**src/rtl/fft_mag_peak.sv**
```systemverilog
// Magnitude-squared and per-channel frame peak tracker for the FFT output stream.
// Two-stage pipeline: squares, then sum; peak captured on the output handshake.
module fft_mag_peak #(
  parameter int FFT_LEN            = 8192,
  parameter int FFT_CHANNELS       = 2,
  parameter int FFT_AXI_DATA_WIDTH = 32,
  parameter int FFT_INDEX_LEN      = 32,
  parameter int MAG_WIDTH          = FFT_AXI_DATA_WIDTH
) (
  input  logic                                  aclk,
  input  logic                                  areset,
  input  logic [FFT_CHANNELS*FFT_AXI_DATA_WIDTH-1:0] s_axis_tdata,
  input  logic                                  s_axis_tvalid,
  input  logic                                  s_axis_tlast,
  output logic                                  s_axis_tready,
  output logic [FFT_CHANNELS*MAG_WIDTH-1:0]     m_axis_tdata,
  output logic                                  m_axis_tvalid,
  output logic                                  m_axis_tlast,
  input  logic                                  m_axis_tready,
  output logic [FFT_INDEX_LEN-1:0]              m_index,
  output logic [FFT_CHANNELS*MAG_WIDTH-1:0]     peak_mag,
  output logic [FFT_CHANNELS*FFT_INDEX_LEN-1:0] peak_index,
  output logic                                  peak_valid,
  output logic                                  frame_err,
  output logic [15:0]                           frame_count
);

  localparam int CH = FFT_CHANNELS;
  localparam int DW = FFT_AXI_DATA_WIDTH;
  localparam int HW = DW / 2;
  localparam int MW = MAG_WIDTH;
  localparam int IW = FFT_INDEX_LEN;
  localparam logic [IW-1:0] LAST_BIN = IW'(FFT_LEN - 1);

  logic          en;
  logic          s_hs;
  logic          m_hs;
  logic [IW-1:0] bin;

  logic             v1;
  logic             last1;
  logic [IW-1:0]    idx1;
  logic [CH*DW-1:0] sq_re;
  logic [CH*DW-1:0] sq_im;
  logic [CH*DW-1:0] p_re;
  logic [CH*DW-1:0] p_im;

  logic [CH*MW-1:0] run_max;
  logic [CH*MW-1:0] nxt_max;
  logic [CH*IW-1:0] run_idx;
  logic [CH*IW-1:0] nxt_idx;

  function automatic logic [DW-1:0] sq(input logic [HW-1:0] x);
    logic signed [DW-1:0] w;
    w = {{(DW-HW){x[HW-1]}}, x};
    return $unsigned(w * w);
  endfunction

  assign en            = !m_axis_tvalid || m_axis_tready;
  assign s_axis_tready = en;
  assign s_hs          = s_axis_tvalid && en;
  assign m_hs          = m_axis_tvalid && m_axis_tready;

  always_comb begin
    p_re = '0;
    p_im = '0;
    for (int c = 0; c < CH; c++) begin
      p_re[c*DW +: DW] = sq(s_axis_tdata[c*DW +: HW]);
      p_im[c*DW +: DW] = sq(s_axis_tdata[c*DW+HW +: HW]);
    end
  end

  // Counter wraps on a missing tlast; the error is reported at frame end.
  always_ff @(posedge aclk or posedge areset) begin
    if (areset) begin
      bin <= '0;
    end else if (s_hs) begin
      if (s_axis_tlast || bin == LAST_BIN)
        bin <= '0;
      else
        bin <= bin + 1'b1;
    end
  end

  always_ff @(posedge aclk or posedge areset) begin
    if (areset) begin
      v1            <= 1'b0;
      last1         <= 1'b0;
      idx1          <= '0;
      sq_re         <= '0;
      sq_im         <= '0;
      m_axis_tvalid <= 1'b0;
      m_axis_tlast  <= 1'b0;
      m_index       <= '0;
      m_axis_tdata  <= '0;
    end else if (en) begin
      v1 <= s_axis_tvalid;
      if (s_axis_tvalid) begin
        sq_re <= p_re;
        sq_im <= p_im;
        last1 <= s_axis_tlast;
        idx1  <= bin;
      end
      m_axis_tvalid <= v1;
      if (v1) begin
        for (int c = 0; c < CH; c++)
          m_axis_tdata[c*MW +: MW] <= MW'(sq_re[c*DW +: DW])
                                    + MW'(sq_im[c*DW +: DW]);
        m_axis_tlast <= last1;
        m_index      <= idx1;
      end
    end
  end

  // Bin 0 reloads; strict compare keeps the lowest bin on ties.
  always_comb begin
    nxt_max = run_max;
    nxt_idx = run_idx;
    for (int c = 0; c < CH; c++) begin
      if (m_index == '0 ||
          m_axis_tdata[c*MW +: MW] > run_max[c*MW +: MW]) begin
        nxt_max[c*MW +: MW] = m_axis_tdata[c*MW +: MW];
        nxt_idx[c*IW +: IW] = m_index;
      end
    end
  end

  always_ff @(posedge aclk or posedge areset) begin
    if (areset) begin
      run_max     <= '0;
      run_idx     <= '0;
      peak_mag    <= '0;
      peak_index  <= '0;
      peak_valid  <= 1'b0;
      frame_err   <= 1'b0;
      frame_count <= '0;
    end else begin
      peak_valid <= m_hs && m_axis_tlast;
      if (m_hs) begin
        run_max <= nxt_max;
        run_idx <= nxt_idx;
        if (m_axis_tlast) begin
          peak_mag    <= nxt_max;
          peak_index  <= nxt_idx;
          frame_err   <= (m_index != LAST_BIN);
          frame_count <= frame_count + 16'd1;
        end
      end
    end
  end

endmodule

```
**config.mk**
```make
export PLATFORM = ihp-sg13g2
export DESIGN_NAME = fft_mag_peak
export DESIGN_NICKNAME = d
export VERILOG_FILES = /design/src/rtl/fft_mag_peak.sv
export SDC_FILE = /design/constraint.sdc
export NUM_CORES = 2
export LEC_CHECK = 0
export BUFFER_PORTS_ARGS = -buffer_cell sg13g2_buf_4
export CORE_MARGIN = 20
export CORE_UTILIZATION = 30
export CTS_CLUSTER_SIZE = 8
export DETAILED_ROUTE_END_ITERATION = 10
export SLEW_MARGIN = 10
export SYNTH_ARGS = -nofsm -noshare
export SYNTH_HDL_FRONTEND = slang
export SYNTH_SLANG_ARGS = --single-unit
```
**constraint.sdc**
```tcl
create_clock -name aclk -period 13 [get_ports aclk]
set_clock_uncertainty 0.1 [all_clocks]
set_input_delay 0.65 -clock aclk [delete_from_list [all_inputs] [get_ports aclk]]
set_output_delay 0.65 -clock aclk [all_outputs]
set_load 0.02 [all_outputs]
```
==> run metrics <==
outcome complete, but fails checks; violated checks fanout limit; number of buffers on the longest clock path 3; fmax 182 MHz; smallest setup slack after layout 7510 ps; CP max stage cell sg13g2_a221oi_1; worst skew pair latency roughly 360 ps; data required time at the worst endpoint 13,130 ps; CTS root buffer sg13g2_buf_16; Min-Delay Startpoint idx1[3]$_DFFE_PP0P_; CTS Hold Buffers Added 0; number of buffers added by the clock tree synthesis step 88; number of cells upsized or downsized after cts 0; final hold vios 0; fraction of final layout cells sized beyond drive strength 1 0.0442; horizontal die dimension 718 um; sum of negative setup slack 0 ps; Area growth syn-to-layout 0.291%; Post-CTS Setup Repair Bufs 0; leakage power of the design 20,500 nW; DIE AREA roughly 520,000 sq um; Cell Pwr Density roughly 100 nW/um^2; post-synthesis instance area approximately 140,000 sq um; number of inserted diodes 0; overall routed net length 310,000 um; kind of end point of the critical path flop; TritonCTS clock tree built; Post-Syn Area per Cell 12.2 sq um; final setup violation count 0; WL/cell between 20 and 30 um; count of state elements after synthesis 558; routability congestion estimate from global placement about 0.50; Starting Density 0.302; port bufs approximately 310; critical path class in -> reg; deepest level of the CTS H-tree 4; maximum number of pins on one net before global-route repair 17; max-slew violation count 0; chip height 718 um; DRC viols 0; reg2reg start sq_im[2]$_DFFE_PP0P_; global routing usage summed across all routing layers 0.0746; Setup crit start kind primary input; largest fanout of any net on the critical path 8; fill cell instance count of the final layout 30,900; core area 456,000 sq um; worst slew slack as a fraction of its limit 0.763; initial antenna violation count 0; initial detailed-routing violation count between 3,000 and 4,000; WP data arrival 5620 ps; nets 11,000; CP delay by family, top compound AO/OA/AOI/OAI gates; Critical Path Most Common Cell sg13g2_o21ai_1; fin util 0.303; RSZ-0062 raised after global routing false; net count of the mapped netlist 11,300; wire length of the first global-routing pass 470,000 um; clock-pin slew on the worst setup and hold paths about 20 ps; number of synthesis warnings 1; final global-route overflow total 0; number of global-route vias before repair 69,000; post-synthesis sequential area ratio 0.198; count of inserted tapcells 0; worst setup path startpoint s_axis_tdata[35]; delay of the slowest cell on the worst path 480 ps; fin crit share 0.422; worst min path class reg -> reg; buffers plus inverters on the worst setup path 6; via/cell ratio 6.48; number of vias after detailed routing 70,600; transition at the pin with the smallest max-transition slack between 500 and 600 ps; HPWL after detailed placement 258,000 um; library cells used by synthesis 43; pre-CTS setup slack approximately 7100 ps; peak supply drop ~6900 uV; maxcap violations 0; drt pass-1 iters 5; clk sinks ~560; number of standard cells after synthesis 11,300; num ports 314; pins over their fanout limit 1; Antenna Violating Nets Remaining 0; number of rows in the core area roughly 180; leading register cell type out of synthesis sg13g2_dfrbpq_1; Period minus WS final between 5000 and 6000 ps
## per-layer routing
metal   wire length [um]  up-vias  GRT usage
Metal1                 -    36500          -
Metal2            145000    32400      0.162
Metal3            156000     1656      0.137
Metal4              9650       30   0.000955
Metal5               314        -  0.0000845
## state kept, by name, summed over array words and instances (netlist names)
| register | flops |
|---|---|
| m_axis_tdata | 64 |
| peak_index | 64 |
| peak_mag | 64 |
| run_idx | 64 |
| run_max | 64 |
| sq_im | 60 |
| sq_re | 60 |
| bin | 32 |
| idx1 | 32 |
| m_index | 32 |
| frame_count | 16 |
| frame_err | 1 |
| last1 | 1 |
| m_axis_tlast | 1 |
| m_axis_tvalid | 1 |
| peak_valid | 1 |
| v1 | 1 |
## placed cells by master (no fill, tap or decap), types with 45 or more instances in the layout
master,count
sg13g2_nand2_1,1433
sg13g2_xnor2_1,1310
sg13g2_o21ai_1,1221
sg13g2_nor2_1,871
sg13g2_buf_1,740
sg13g2_a21oi_1,686
sg13g2_dfrbpq_1,558
sg13g2_xor2_1,557
sg13g2_mux2_1,553
sg13g2_buf_4,313
sg13g2_inv_1,312
sg13g2_and2_1,257
sg13g2_nand2b_1,242
sg13g2_nand3_1,236
sg13g2_a21o_1,233
sg13g2_a22oi_1,231
sg13g2_nor2b_1,193
sg13g2_nor3_1,164
sg13g2_a221oi_1,152
sg13g2_or2_1,136
sg13g2_nand4_1,107
sg13g2_buf_16,97
sg13g2_nand3b_1,52
sg13g2_and3_1,47
sg13g2_nor4_1,45
## logic make-up (layout without fill, tap and decap cells)
logic type	Yosys count	in the layout	share of synthesized area
compound gates	2536	2536	0.183
xor+xnor	1867	1867	0.197
buf+inv	1836	1475	0.114
flops	558	558	0.198
mux	560	560	0.0741
simple gates	3898	3898	0.234
## through the flow
stage | hold WS (ps) | cells | total power [mW] | instance area, sq um
after floorplan | 163 | 11300 | 10.5 | 138000
after CTS | 155 | 10900 | 13.9 | 138000
after detailed placement | 174 | 10800 | 12.3 | 134000
after global placement | 174 | 10800 | 12.1 | 134000
after global routing | 196 | 10900 | 15.0 | 138000
final | 182 | 10900 | 13.9 | 138000
## worst reg2reg max path, stage by stage (launching register included)
cell and delay [ps]:
sg13g2_dfrbpq_1 240, sg13g2_a22oi_1 120, sg13g2_nor3_1 100, sg13g2_o21ai_1 110, sg13g2_o21ai_1 160, sg13g2_o21ai_1 200, sg13g2_a22oi_1 110, sg13g2_nor3_1 330
sg13g2_a221oi_1 170, sg13g2_nor3_1 300, sg13g2_a21oi_1 150, sg13g2_a221oi_1 270, sg13g2_nor2b_1 80, sg13g2_o21ai_1 140, sg13g2_a21o_1 220, sg13g2_or3_1 130
sg13g2_a221oi_1 160, sg13g2_a21o_1 160, sg13g2_o21ai_1 70, sg13g2_nand2_1 80, sg13g2_o21ai_1 110, sg13g2_a221oi_1 80, sg13g2_nand2b_1 160, sg13g2_o21ai_1 110
sg13g2_nand2_1 100, sg13g2_xnor2_1 110, sg13g2_o21ai_1 80
## where the power goes
group / switching (mW) / total [mW] / internal [mW]
combinational: 5.02 / 8.76 / 3.74
clock: 0.553 / 1.66 / 1.09
sequential: 0.412 / 3.46 / 3.05
total: 5.99 / 13.9 / 7.88
## cell usage after synthesis (all sizes together) (169+ instances only)
master	instances	area, sq um
dfrbpq	558	27300
nand3	236	2140
xnor2	1310	19000
a22oi	231	2510
a21oi	697	6380
nor3	169	1570
o21ai	1221	11100
xor2	557	8080
mux2	558	10100
nand2b	242	2200
inv	321	1770
a21o	235	2990
buf	1515	14000
nor2	879	6410
and2	258	2340
nor2b	194	1760
nand2	1453	10600
## area by class of cell
type                            count  area, sq um  area share
Clock inverter                      3         23.6    0.000171
Clock buffer                       98         4420      0.0320
Inverter                          321         1770      0.0128
Timing Repair Buffer             1053         9910      0.0717
Multi-Input combinational cell   8861        94800       0.686
Sequential cell                   558        27300       0.198
## final timing paths
| kind | to | cells past startpoint | slack (ps) |
|---|---|---|---|
| setup / recovery | sq_re[61]$_DFFE_PP0P_ | 31 | 7510 |
| hold / removal | idx1[3]$_DFFE_PP0P_ | 2 | 180 |
| setup reg to reg | m_axis_tdata[30]$_DFFE_PP0P_ | 26 | 8720 |
| hold reg to reg | idx1[3]$_DFFE_PP0P_ | 2 | 180 |
| max in group asynchronous | sq_re[16]$_DFFE_PP0P_ | 11 | 9890 |
| min in group asynchronous | run_idx[49]$_DFFE_PP0P_ | 2 | 570 |
Power figures use the tool's default switching activity.
